## config.mk

```make
export PLATFORM = ihp-sg13g2
export DESIGN_NAME = ro_scan_scheduler
export DESIGN_NICKNAME = d
export VERILOG_FILES = /design/src/rtl/ro_scan_scheduler.sv
export SDC_FILE = /design/constraint.sdc
export NUM_CORES = 1
export LEC_CHECK = 0
export BUFFER_PORTS_ARGS = -buffer_cell sg13g2_buf_2
export CORE_AREA = 20 20 112 115
export CTS_CLUSTER_DIAMETER = 100
export DETAILED_ROUTE_END_ITERATION = 16
export DIE_AREA = 0 0 132 135
export PLACE_DENSITY = 0.94
export SYNTH_ARGS = -nofsm -noshare
export SYNTH_HDL_FRONTEND = slang
export SYNTH_SLANG_ARGS = --single-unit
```

## constraint.sdc

```tcl
create_clock -name clk -period 2.6 [get_ports clk]
set_clock_uncertainty 0.1 [all_clocks]
set_input_delay 0.39 -clock clk [delete_from_list [all_inputs] [get_ports clk]]
set_output_delay 0.39 -clock clk [all_outputs]
set_load 0.1 [all_outputs]
```

## src/rtl/ro_scan_scheduler.sv

```systemverilog
// Scan scheduler for the RO temperature sensor: select, settle, measure, latch, then frame out over UART.
// Optional: define ROSCAN_SEQNUM_EN to append an 8-bit frame sequence byte to every frame.
module ro_scan_scheduler #(
  parameter int N_CH          = 4,
  parameter int CNT_W         = 16,
  parameter int WIN_CYCLES    = 1000,
  parameter int SETTLE_CYCLES = 16
) (
  input  logic                     clk,
  input  logic                     reset,
  input  logic                     start,
  input  logic                     continuous,
  input  logic [N_CH-1:0]          ch_mask,
  input  logic [CNT_W-1:0]         cnt_value,
  input  logic                     tx_busy,
  output logic [$clog2(N_CH)-1:0]  ro_sel,
  output logic                     ro_en,
  output logic                     cnt_clr,
  output logic                     cnt_en,
  output logic                     tx_send,
  output logic [7:0]               tx_data,
  output logic                     busy,
  output logic                     done
);

  localparam int CH_W       = $clog2(N_CH);
  localparam int TMR_MAX    = (WIN_CYCLES > SETTLE_CYCLES) ? WIN_CYCLES : SETTLE_CYCLES;
  localparam int TMR_W      = $clog2(TMR_MAX + 1);
  localparam int DATA_BYTES = CNT_W / 8;
`ifdef ROSCAN_SEQNUM_EN
  localparam int FRAME_BYTES = DATA_BYTES + 2;
`else
  localparam int FRAME_BYTES = DATA_BYTES + 1;
`endif
  localparam int BYTE_W     = $clog2(FRAME_BYTES + 1);

  typedef enum logic [2:0] {
    IDLE, SELECT, SETTLE, MEASURE, LATCH, SEND, WAIT_TX, NEXT
  } state_t;

  state_t            state_q, state_d;
  logic [N_CH-1:0]   mask_q, mask_d;
  logic [CH_W-1:0]   idx_q, idx_d;
  logic [TMR_W-1:0]  tmr_q, tmr_d;
  logic [BYTE_W-1:0] byte_q, byte_d;
  logic [CNT_W-1:0]  sh_q, sh_d;
  logic [7:0]        cur_byte, tx_data_d;
  logic              tx_send_d, done_d;
  logic [CH_W:0]     nxt;
`ifdef ROSCAN_SEQNUM_EN
  logic [7:0]        seq_q, seq_d;
`endif

  function automatic logic [CH_W-1:0] lowest_set(input logic [N_CH-1:0] m);
    logic [CH_W-1:0] r;
    r = '0;
    for (int i = N_CH - 1; i >= 0; i--) if (m[i]) r = CH_W'(i);
    return r;
  endfunction

  // MSB flags whether any enabled channel exists above cur.
  function automatic logic [CH_W:0] next_above(input logic [N_CH-1:0] m,
                                               input logic [CH_W-1:0] cur);
    logic [CH_W:0] r;
    r = '0;
    for (int i = N_CH - 1; i >= 0; i--) if (m[i] && (i > int'(cur))) r = {1'b1, CH_W'(i)};
    return r;
  endfunction

  assign nxt = next_above(mask_q, idx_q);

  always_comb begin
    if (byte_q == '0) cur_byte = {4'hA, 4'(idx_q)};
`ifdef ROSCAN_SEQNUM_EN
    else if (byte_q == BYTE_W'(FRAME_BYTES - 1)) cur_byte = seq_q;
`endif
    else cur_byte = sh_q[CNT_W-1 -: 8];
  end

  always_comb begin
    state_d   = state_q;
    mask_d    = mask_q;
    idx_d     = idx_q;
    tmr_d     = tmr_q;
    byte_d    = byte_q;
    sh_d      = sh_q;
    tx_data_d = tx_data;
    tx_send_d = 1'b0;
    done_d    = 1'b0;
`ifdef ROSCAN_SEQNUM_EN
    seq_d     = seq_q;
`endif
    case (state_q)
      IDLE: begin
        if (start) begin
          mask_d = ch_mask;
          if (|ch_mask) begin
            idx_d   = lowest_set(ch_mask);
            state_d = SELECT;
          end else begin
            done_d = 1'b1;
          end
        end
      end
      SELECT: begin
        tmr_d   = '0;
        state_d = SETTLE;
      end
      SETTLE: begin
        if (tmr_q == TMR_W'(SETTLE_CYCLES - 1)) begin
          tmr_d   = '0;
          state_d = MEASURE;
        end else begin
          tmr_d = tmr_q + 1'b1;
        end
      end
      MEASURE: begin
        if (tmr_q == TMR_W'(WIN_CYCLES - 1)) begin
          tmr_d   = '0;
          state_d = LATCH;
        end else begin
          tmr_d = tmr_q + 1'b1;
        end
      end
      LATCH: begin
        sh_d    = cnt_value;
        byte_d  = '0;
        state_d = SEND;
      end
      SEND: begin
        if (!tx_busy) begin
          tx_send_d = 1'b1;
          tx_data_d = cur_byte;
          tmr_d     = '0;
          state_d   = WAIT_TX;
          if (byte_q != '0) sh_d = sh_q << 8;
        end
      end
      // First cycle is unconditional so the transmitter has time to raise tx_busy.
      WAIT_TX: begin
        if (tmr_q == '0) begin
          tmr_d = TMR_W'(1);
        end else if (!tx_busy) begin
          if (byte_q == BYTE_W'(FRAME_BYTES - 1)) begin
            state_d = NEXT;
`ifdef ROSCAN_SEQNUM_EN
            seq_d   = seq_q + 8'd1;
`endif
          end else begin
            byte_d  = byte_q + 1'b1;
            state_d = SEND;
          end
        end
      end
      NEXT: begin
        if (nxt[CH_W]) begin
          idx_d   = nxt[CH_W-1:0];
          state_d = SELECT;
        end else if (continuous) begin
          idx_d   = lowest_set(mask_q);
          state_d = SELECT;
        end else begin
          done_d  = 1'b1;
          state_d = IDLE;
        end
      end
      default: state_d = IDLE;
    endcase
  end

  // Outputs are registered from the next state so they line up with state_q.
  always_ff @(posedge clk) begin
    if (reset) begin
      state_q <= IDLE;
      mask_q  <= '0;
      idx_q   <= '0;
      tmr_q   <= '0;
      byte_q  <= '0;
      sh_q    <= '0;
      ro_sel  <= '0;
      ro_en   <= 1'b0;
      cnt_clr <= 1'b0;
      cnt_en  <= 1'b0;
      tx_send <= 1'b0;
      tx_data <= '0;
      busy    <= 1'b0;
      done    <= 1'b0;
`ifdef ROSCAN_SEQNUM_EN
      seq_q   <= '0;
`endif
    end else begin
      state_q <= state_d;
      mask_q  <= mask_d;
      idx_q   <= idx_d;
      tmr_q   <= tmr_d;
      byte_q  <= byte_d;
      sh_q    <= sh_d;
      ro_sel  <= idx_d;
      ro_en   <= (state_d == SELECT) || (state_d == SETTLE) ||
                 (state_d == MEASURE) || (state_d == LATCH);
      cnt_clr <= (state_d == SELECT);
      cnt_en  <= (state_d == MEASURE);
      tx_send <= tx_send_d;
      tx_data <= tx_data_d;
      busy    <= (state_d != IDLE);
      done    <= done_d;
`ifdef ROSCAN_SEQNUM_EN
      seq_q   <= seq_d;
`endif
    end
  end

endmodule
```

# Word level (Yosys, flattened, before mapping)

Cells that the tools add are included.

Add/subtract/negate cells: 2
Order comparisons: 3
Equality and inequality tests: 23
Multiplexer cells: 46
Bitwise gates (word level): 2
Reduce and logical (&&, ||, !) cells: 23

Operators with widths:

| cell                  | count |
|---|---|
| $pmux 10 s5           | 1 |
| $mux 10               | 4 |
| $mux 16               | 2 |
| $mux 2                | 16 |
| $pmux 16 s2           | 1 |
| $mux 3                | 10 |
| $pmux 3 s8            | 1 |
| $ne 2x2->1 const B    | 8 |
| $eq 3x3->1 const B    | 5 |
| $eq 3x2->1 const B    | 4 |
| $add 10x1->10 const B | 1 |
| $eq 10x10->1 const B  | 1 |
| $eq 10x4->1 const B   | 1 |
| $logic_not 10->1      | 1 |
| $mux 8                | 1 |
| $pmux 2 s2            | 2 |
| $reduce_and 4->1      | 2 |
| $reduce_bool 2->1     | 4 |
| $mux 1                | 7 |
| $eq 3x1->1 const B    | 2 |
| $reduce_and 3->1      | 2 |
| $reduce_bool 5->1     | 1 |
| $gt 2x2->1 const A    | 2 |
| $reduce_and 2->1      | 2 |
| other kinds (13)      | 18 |

Register bits: 51
Bits of input ports: 25
Logic and storage cells: 112

# Depth between registers and ports, before layout

Gate-level depths: netlist of the first run.

Depth after elaboration: 11
Mapped depth: 8
Gate-level depth less buffers: 5

# Worst setup path after synthesis of the first run

No wires, ideal clock.

Kind: register -> register
Start: reg idx_q[1]
End: reg idx_q[1]
Arrival time: 1,282 ps
Setup slack: 1,096 ps
Stages on the path, launching flop included: 7
Buffers on the path: 1
Clock period less this slack: 1,504 ps
Path through: dfrbpq_1 > buf_2 > nand2b_1 > a21oi_1 > o21ai_1 > and2_1 > mux2_1

Cells in the longest elaborated chain, start to end: 7
Elaborated cells between the ends (all ways): 13
Classes of those cells: order compare: 3; eq/ne: 1; mux: 5; reduce/logical: 4

RTL lines:

| what                                                                   | line | RTL |
|---|---|---|
| start: declaration                                                     | 43   | `logic [CH_W-1:0] idx_q, idx_d;` |
| start signal: assignment                                               | 194  | `idx_q <= idx_d;` |
| $gt 2x2->1                                                             | 66   | `for (int i = N_CH - 1; i >= 0; i--) if (m[i] && (i > int'(cur))) r = {1'b1, CH_W'(i)};` |
| $logic_and 1x1->1                                                      | 66   |  |
| $mux 3 (2 in a row)                                                    | 66   |  |
| $mux 3 (*)                                                             | 66   |  |
| $ne 3x3->1 (no source line) / $mux 2 (equally long branches)           | n/a  |  |
| $reduce_and 4->1 (no source line) / $pmux 2 s2 (equally long branches) | n/a  |  |

Mark *: on every way between the ends. The rest lies on a longest branch, timed or not.
A chain may end at the register's enable or synchronous reset.

# Final worst setup path of the first run

Start: reg state_q[2]
End: reg sh_q[8]

Cells in the longest elaborated chain, start to end: 3
Elaborated cells between the ends (all ways): 7
Classes of those cells: eq/ne: 4; mux: 1; reduce/logical: 2

RTL lines:

| what                                                                    | line | RTL |
|---|---|---|
| start: declaration                                                      | 41   | `state_t state_q, state_d;` |
| start signal: assignment                                                | 192  | `state_q <= state_d;` |
| $eq 3x3->1                                                              | 93   | `case (state_q)` |
| $ne 2x2->1 (no source line) / $reduce_bool 2->1 (equally long branches) | n/a  |  |
| $reduce_and 3->1 (no source line)                                       | n/a  |  |
| end signal: assignment                                                  | 179  | `sh_q <= '0;` |
| end signal: assignment                                                  | 197  | `sh_q <= sh_d;` |
| end: declaration                                                        | 46   | `logic [CNT_W-1:0] sh_q, sh_d;` |

Parallel ways exist; a longest one is shown, timed or not.

==> results of run 1 <==
-- final cells by class --
type | instances | area share [%]
Sequential cell | 51 | 42.6
Inverter | 13 | 1.21
Clock buffer | 9 | 2.23
Multi-Input combinational cell | 228 | 39.2
Tie cell | 51 | 6.31
Clock inverter | 5 | 0.464
Timing Repair Buffer | 55 | 8.04
-- Yosys cell counts, types with 8 or more instances --
cell type / number / share of area (%)
and2_1: 10 / 1.8
mux2_1: 17 / 6.1
nand3_1: 11 / 2.0
buf_2: 8 / 1.4
a22oi_1: 11 / 2.4
a21oi_1: 22 / 4.0
nor3_1: 26 / 4.7
inv_1: 13 / 1.4
dfrbpq_1: 51 / 50
nand2_1: 17 / 2.4
a21o_1: 13 / 3.3
o21ai_1: 16 / 2.9
nor2_1: 43 / 6.2
-- sequential cells by signal, summed over array words and instances (netlist names) --
name	count
ro_en	1
busy	1
state_q	3
tx_send	1
done	1
idx_q	2
cnt_clr	1
mask_q	4
tmr_q	10
tx_data	8
sh_q	16
byte_q	2
cnt_en	1
-- placed cells by master (no fill, tap or decap) --
cell / count
nand2_1: 17
mux2_1: 17
nor4_1: 4
xnor2_1: 1
a221oi_1: 2
or2_1: 6
dfrbpq_1: 51
buf_2: 40
nand2_2: 1
and2_1: 10
nor2b_2: 3
a21oi_1: 22
o21ai_1: 16
tiehi: 51
inv_1: 18
nor2_2: 1
and4_1: 2
a21o_2: 1
nand2b_1: 6
nor3_1: 26
nand3_1: 11
a22oi_1: 11
nand3b_1: 5
a21o_1: 13
nor2_1: 43
and3_1: 3
or3_1: 2
buf_4: 9
nor2b_1: 3
buf_1: 15
nor4_2: 2
-- stage by stage --
step | instances | total power, mW | setup WS (ns) | hold slack [ns] | area (sq um)
2_1_floorplan | 359 | 1.20 | 1.10 | 0.181 | 5410
3_3_place_gp | 398 | 1.23 | 1.21 | 0.186 | 5710
3_5_place_dp | 398 | 1.23 | 1.16 | 0.193 | 5710
4_1_cts | 412 | 1.53 | 1.17 | 0.206 | 5870
5_1_grt | 412 | 1.58 | 1.06 | 0.212 | 5870
6_report | 412 | 1.53 | 1.17 | 0.201 | 5870
-- cells by family (layout without fill, tap and decap cells) --
| logic type | count (synthesis) | count (layout) |
|---|---|---|
| other | 1 | 51 |
| buffers and inverters | 29 | 82 |
| XOR/XNOR | 1 | 1 |
| multiplexers | 17 | 17 |
| flip-flops | 51 | 51 |
| AO/OA/AOI/OAI | 65 | 65 |
| AND/OR/NAND/NOR | 145 | 145 |
-- final timing paths --
path / start / endpoint / cells past startpoint
min: tx_data[4] / tx_data[4] / 2
min reg2reg: tx_data[4] / tx_data[4] / 2
max: state_q[2] / sh_q[8] / 7
max reg2reg: state_q[2] / sh_q[8] / 7
-- worst max-delay path, cell delays in order (launching register included) --
cell,delay [ns]
dfrbpq_1,0.24
buf_1,0.15
nor2b_2,0.16
nand2_1,0.12
buf_1,0.21
mux2_1,0.18
nor2_1,0.05
nor3_1,0.10
-- power by group through the flow --
stage	clock (mW)	combinational (mW)	sequential [mW]
floorplan	0	0.0805	1.12
global placement	0	0.127	1.10
detailed placement	0	0.130	1.10
CTS	0.317	0.131	1.09
global route	0.347	0.144	1.09
finish	0.306	0.132	1.09
-- layer usage --
metal / share of wire (%) / track usage [%]
Metal2: 56 / 19.5
Metal3: 41 / 10.4
Metal4: 3.1 / 0.0544
Metal5: 0 / 0
==> flow_summary_export.csv, run 1 <==
group,metric,value,unit
timing,drv_slew,0,
worst_setup_path,cp_data_arrival_time,1.43,ns
clocking,insertion_delay,0.23,ns
hold_path,hold_class,"reg -> reg",
clocking,holdBufCountCts,0,
timing,drv_fanout,0,
global_routing,grt_pass1_wl,14500,um
power,p_int,1.26,mW
synth,muxShareOfSynthArea,6.12,%
placed_design,place.gp.congestion,0.493,
clocking,cts_resized,0,
worst_setup_path,start_kind,"register",
power,p_leak,181,nW
clocking,cts_inserted_buffers,9,
timing,rsz0062_at_grt,"no",
drt,wl,8850,um
drt,wl_metal2,4990,um
die,die_y,135,um
worst_setup_path,crit_type,"reg -> reg",
die,initial_core_util,60.6,%
synth,syn_area,5040,sq um
drt,wire_per_inst,21.5,um
drt,vias,2332,
clocking,clkTransAtPathRegs,0.05,ns
global_routing,grt_max_degree,9,
die,row_count,24,
die,ios,41,
power,power_density,260,nW/um^2
power,power.share.clock,20.1,%
drt,wl_metal4,278,um
synth,synthXorXnorAreaFrac,0.288,%
die,tap_cells,0,
drt,drc,0,
timing,tightest_slew,0.301,ns
synth,ys.warnings.count,1,
cells_and_area,fillCellCount,391,
worst_setup_path,cp_max_fo,8,
power,power.switching,0.266,mW
clocking,cts_max_path_buffers,2,
worst_setup_path,required,2.59,ns
cells_and_area,utilization,70.5,%
run_status,outcome,"finished, final reports clean",
timing,finalHoldViolations,0,
synth,synthFlopType,"dfrbpq_1",
power,p_sw_share,17.4,%
flow_run,maxCapViolCount,0,
global_routing,track_usage,7.16,%
timing,min_period,1.43,ns
timing,setup_violations,0,
die,core-area,8320,sq um
clocking,cts.sinks,51,
cells_and_area,drive_gt1_share,13.8,%
timing,finalSetupTns,0,ns
drt,avgViaCountPerCell,5.66,
timing,post-route-period-util,55.1,%
global_routing,overflow,0,
synth,synth_cell_types,32,
synth,ys_ff_latch,51,
drt,drt-initial-drc-count,174,
clocking,htree_num_levels,3,
synth,synth_cells,309,
drt,drt-pass1-iter-count,4,
synth,synth_compound_area_share,13.3,%
die,die_area,17800,sq um
placed_design,place_hpwl,7120,um
drt,route.metal3.wl,3590,um
synth,yosysSeqAreaShare,49.5,%
drt,antenna_left,0,
power,ir_worst_vdd,1740,uV
global_routing,grt_pass1_vias,2369,
clocking,cts-root-buf,"buf_4",
cells_and_area,syn_to_final_growth,16.3,%
cells_and_area,seqCellArea,2500,sq um
synth,syn_avg_cell_area,16.3,sq um
timing,slew_headroom,88.0,%
timing,max_freq,698,MHz
power,seqPwrFrac,71.3,%
placed_design,port_buffers,40,
die,die_w,132,um
synth,synth_comb_area_leader,"simple AND/OR/NAND/NOR gates",
global_routing,antenna_found_initial,0,
worst_setup_path,cp-end-kind,"register",
cells_and_area,multiInputGateArea,2300,sq um
cells_and_area,nets,434,
clocking,cts_setup_buffers,0,
cells_and_area,diodes,0,
clocking,cts_tree,"built",
synth,yosys.area_share.simple,25.8,%
worst_setup_path,r2r_setup_slack,1.17,ns
power,comb_power_share,8.7,%
Power figures use the tool's default switching activity.
==> run 2: changes to the inputs <==
Settings changed: CORE_AREA 20 20 112 115 to 20 20 120 123, DIE_AREA 0 0 132 135 to 0 0 140 143, PLACE_DENSITY 0.94 to 0.85.
Clock period 2.6 ns to 1.3 ns, I/O delays scaled along.
==> flow_summary_export.csv, run 2 (synthesized netlist as in run 1, its figures left out) <==
group,metric,value,unit
run_status,outcome,"finished, final reports clean",
clocking,cts.sinks,51,
placed_design,dp_cells,410,
timing,max_freq,787,MHz
worst_setup_path,start_kind,"register",
hold_path,hold_class,"in -> reg",
cells_and_area,layout_commonest_cell,"tiehi",
cells_and_area,multiInputGateArea,2320,sq um
die,row_count,26,
worst_setup_path,cp_max_fo,5,
timing,slew_headroom,91.3,%
placed_design,place_ws,0.0421,ns
cells_and_area,top_register,"sh_q",
cells_and_area,layout_common_cells,"51 x tiehi, 47 x dfrbpq_1, 44 x buf_2",
clocking,htree_num_levels,3,
die,die_w,140,um
drt,drt-initial-drc-count,209,
global_routing,grt_pass1_vias,2405,
global_routing,grt_pass1_wl,14500,um
flow_run,maxCapViolCount,0,
timing,whs,0.0447,ns
cells_and_area,top_regs,"sh_q: 16 flops, tmr_q: 10 flops, tx_data: 8 flops",
global_routing,antenna_found_initial,0,
placed_design,port_buffers,40,
die,tap_cells,0,
timing,tightest_slew,0.218,ns
timing,finalHoldViolations,0,
power,p_total,3.09,mW
timing,drv_fanout,0,
clocking,cts-root-buf,"buf_4",
drt,drt-pass1-iter-count,4,
placed_design,place.gp.congestion,0.498,
clocking,cts_max_path_buffers,2,
die,core-area,9810,sq um
drt,avgViaCountPerCell,5.64,
worst_setup_path,required,1.32,ns
timing,min_period,1.27,ns
timing,setup_violations,0,
power,ir_worst_vdd,6120,uV
cells_and_area,fillCellCount,549,
drt,wl,9090,um
die,die_area,20000,sq um
global_routing,overflow,0,
worst_setup_path,cp-end-kind,"register",
cells_and_area,syn_to_final_growth,20.2,%
timing,post-route-period-util,97.7,%
die,ios,41,
cells_and_area,largest_reg_flops,16,
worst_setup_path,cp_data_arrival_time,1.29,ns
cells_and_area,diodes,0,
cells_and_area,finalNonFillerCells,431,
timing,setup_slack,0.0296,ns
worst_setup_path,crit_type,"reg -> reg",
clocking,insertion_delay,0.24,ns
drt,wire_per_inst,21.1,um
drt,vias,2431,
drt,drc,0,
clocking,cts_tree,"built",
power,p_leak,255,nW
cells_and_area,seqCellArea,2510,sq um
timing,drv_slew,0,
placed_design,place_hpwl,6930,um
clocking,clkTransAtPathRegs,0.06,ns
global_routing,grt_max_degree,9,
cells_and_area,drive_gt1_share,16.2,%
global_routing,track_usage,6.42,%
timing,finalSetupTns,0,ns
clocking,cts_inserted_buffers,9,
die,initial_core_util,51.4,%
die,die_y,143,um
drt,antenna_left,0,
cells_and_area,nets,451,
power,power_density,510,nW/um^2
## run 2: cell types whose count changed in the layout (fill, tap and decap cells not counted), moves of 2 or more
cell,change
nor4_1,-2
dfrbpq_2,+4
dfrbpq_1,-4
buf_1,+13
nor4_2,+2
buf_2,+4
## run 2: routing by layer
metal / global-route usage [%] / up-vias / routed length, um
Metal1: - / 1303 / -
Metal3: 8.72 / 53 / 3610
Metal5: 0 / - / 0
Metal4: 0 / 0 / 247
Metal2: 18.3 / 1075 / 5230
## run 2: timing repair
| action | CTS | global route |
|---|---|---|
| hold buffers | 1 | 0 |
| setup endpoints to repair | 0 | 18 |
| hold endpoints to repair | 1 | 0 |
| setup buffers | 0 | 4 |
| resized for setup | 0 | 10 |
## run 2: cell type report
class                   instances  area share, %
tie cells                      51           6.11
multi-input cells             228           38.3
clock buffers                  11           2.39
clock inverters                 5          0.449
repair buffers                 72           10.2
flip-flops and latches         51           41.3
inverters                      13           1.17
## run 2: worst max-delay path: stages (launching register included)
cell and delay (ns):
dfrbpq_2 0.22, nand3_1 0.15, nor4_2 0.22, buf_2 0.13
nand3_1 0.11, o21ai_1 0.11, and2_1 0.10
## run 2: final timing paths
path,startpoint,to,slack (ns),depth (start not counted)
hold / removal,ch_mask[2],mask_q[2],0.04,3
setup / recovery,tmr_q[6],state_q[2],0.03,6
setup reg to reg,tmr_q[6],state_q[2],0.03,6
hold reg to reg,tx_data[2],tx_data[2],0.20,2
## run 2: report_power, final
part           internal [mW]  switching [mW]
registers               2.15          0.0196
clock network          0.284           0.353
logic                  0.108           0.171
total                   2.55           0.544
## run 2: metrics by stage
stage	area (sq um)	utilization (%)
3_5_place_dp	5800	59.1
2_1_floorplan	5420	-
3_3_place_gp	5800	59.1
5_1_grt	6060	61.8
6_report	6060	61.8
4_1_cts	5990	61.0
==> run 3: changes to the inputs <==
Settings changed: CORE_AREA 20 20 120 123 to 20 20 102 145, DIE_AREA 0 0 140 143 to 0 0 122 165, PLACE_DENSITY 0.85 to 0.84.
==> flow_summary_export.csv, run 3 (synthesized netlist as in run 1, its figures left out) <==
group,metric,value,unit
run_status,outcome,"finished, final reports clean",
worst_setup_path,ff2ff_path_depth,7,
worst_setup_path,start_kind,"register",
clocking,clkTransAtPathRegs,0.05,ns
clocking,cts_tree,"built",
die,initial_core_util,51.1,%
global_routing,grt_max_degree,9,
drt,antenna_left,0,
drt,avgViaCountPerCell,5.66,
timing,finalHoldViolations,0,
placed_design,place.gp.congestion,0.498,
die,die_w,122,um
drt,route.metal3.wl,3260,um
clocking,cts_max_path_buffers,2,
worst_setup_path,r2r_setup_slack,0.06,ns
die,die_area,20100,sq um
drt,drc,0,
flow_run,maxCapViolCount,0,
die,row_count,32,
die,ios,41,
worst_setup_path,slowest_delay,0.22,ns
worst_setup_path,cp_common_cell,"nand3_1",
cells_and_area,diodes,0,
timing,min_period,1.24,ns
clocking,htree_num_levels,3,
cells_and_area,syn_to_final_growth,19.4,%
hold_path,min_to,"sh_q[7]",
placed_design,place_ws,0.0379,ns
timing,drv_slew,0,
global_routing,overflow,0,
worst_setup_path,worstReg2RegEnd,"state_q[1]",
worst_setup_path,cp-end-kind,"register",
drt,vias,2427,
cells_and_area,layout_common_cells,"51 x tiehi, 47 x dfrbpq_1, 43 x nor2_1, 43 x buf_2, 28 x buf_1",
global_routing,antenna_found_initial,0,
drt,wire_per_inst,20.8,um
timing,max_freq,803,MHz
global_routing,track_usage,6.35,%
power,p_leak,261,nW
clocking,cts.sinks,51,
worst_setup_path,required,1.32,ns
timing,post-route-period-util,95.8,%
cells_and_area,top_regs,"sh_q: 16 flops, tmr_q: 10 flops, tx_data: 8 flops",
clocking,cts-root-buf,"buf_4",
die,die_y,165,um
worst_setup_path,cp_max_fo,5,
worst_setup_path,cp_slowest_cell,"dfrbpq_2",
drt,drt-pass1-iter-count,5,
power,p_total,3.06,mW
hold_path,hold_class,"in -> reg",
cells_and_area,layout_commonest_cell,"tiehi",
worst_setup_path,cp_data_arrival_time,1.26,ns
drt,drt-initial-drc-count,157,
cells_and_area,largest_reg_flops,16,
cells_and_area,top_register,"sh_q",
cells_and_area,drive_gt1_share,15.6,%
hold_path,holdCritStartpoint,"cnt_value[7]",
hold_path,min_path_cells,3,
timing,tightest_slew,0.236,ns
timing,setup_violations,0,
die,tap_cells,0,
timing,whs,0.0562,ns
global_routing,grt_pass1_wl,14200,um
clocking,cts_inserted_buffers,9,
drt,wl_metal4,407,um
worst_setup_path,r2r-start,"tmr_q[6]",
worst_setup_path,crit_type,"reg -> reg",
timing,slew_headroom,90.6,%
drt,wl_metal2,5280,um
timing,setup_slack,0.0551,ns
global_routing,grt_pass1_vias,2385,
timing,drv_fanout,0,
power,power_density,508,nW/um^2
clocking,holdBufCountCts,0,
cells_and_area,finalNonFillerCells,429,
placed_design,dp_cells,409,
placed_design,port_buffers,40,
drt,wl,8940,um
cells_and_area,nets,451,
power,ir_worst_vdd,6050,uV
die,core-area,9870,sq um
cells_and_area,utilization,61.0,%
worst_setup_path,worstPathCellList,"nand3_1 > nor4_2 > buf_2 > nand3_1 > buf_1 > a22oi_1 > nor2_1",
placed_design,place_hpwl,7050,um
clocking,insertion_delay,0.23,ns
-- run 3: changes by cell type in the layout (fill, tap and decap cells not counted), sizes merged --
cell	before	now
buf	82	81
dlygate4sd3	1	0
-- run 3: layer usage --
metal | up-vias | global-route usage, % | share of wire [%]
Metal5 | - | 0 | 0
Metal4 | 0 | 0 | 4.6
Metal3 | 69 | 8.35 | 36
Metal2 | 1057 | 18.2 | 59
Metal1 | 1301 | - | -
-- run 3: layout make-up --
cell class | count | area [sq um]
Timing Repair Buffer | 72 | 608
Multi-Input combinational cell | 228 | 2310
Clock inverter | 5 | 27.2
Clock buffer | 9 | 131
Sequential cell | 51 | 2510
Tie cell | 51 | 370
Fill cell | 553 | 3850
Inverter | 13 | 70.8
-- run 3: critical path: cells and delay by family, from the launching register on --
kind,cells,cell delay [ns]
buf+inv,2,0.23
flops,1,0.22
compound gates,1,0.09
simple gates,4,0.49
-- run 3: what timing repair did --
| action | 4_1_cts | 5_1_grt |
|---|---|---|
| endpoints found under the setup margin | 0 | 15 |
| setup buffers | 0 | 6 |
| resized for setup | 0 | 7 |
-- run 3: worst max-delay path by stage --
| stage | start | cells past startpoint | slack, ns | end |
|---|---|---|---|---|
| after global placement | tmr_q[6] | 6 | 0.09 | state_q[2] |
| after global routing | tmr_q[6] | 7 | -0.02 | state_q[1] |
| after CTS | tmr_q[6] | 6 | 0.01 | state_q[2] |
| after floorplan | idx_q[1] | 6 | 0.004 | idx_q[1] |
| final | tmr_q[6] | 7 | 0.06 | state_q[1] |
| after detailed placement | tmr_q[6] | 6 | 0.04 | state_q[2] |
-- run 3: where the power goes --
| group | switching (mW) | internal (mW) | total, mW |
|---|---|---|---|
| combinational | 0.170 | 0.108 | 0.278 |
| clock | 0.342 | 0.267 | 0.609 |
| sequential | 0.0194 | 2.15 | 2.17 |
-- run 3: metrics by stage --
| stage | setup TNS, ns | instance area [sq um] |
|---|---|---|
| final | 0 | 6020 |
| after global routing | -0.0624 | 6020 |
| after floorplan | 0 | 5420 |
| after CTS | 0 | 5950 |
| after detailed placement | 0 | 5800 |
| after global placement | 0 | 5800 |
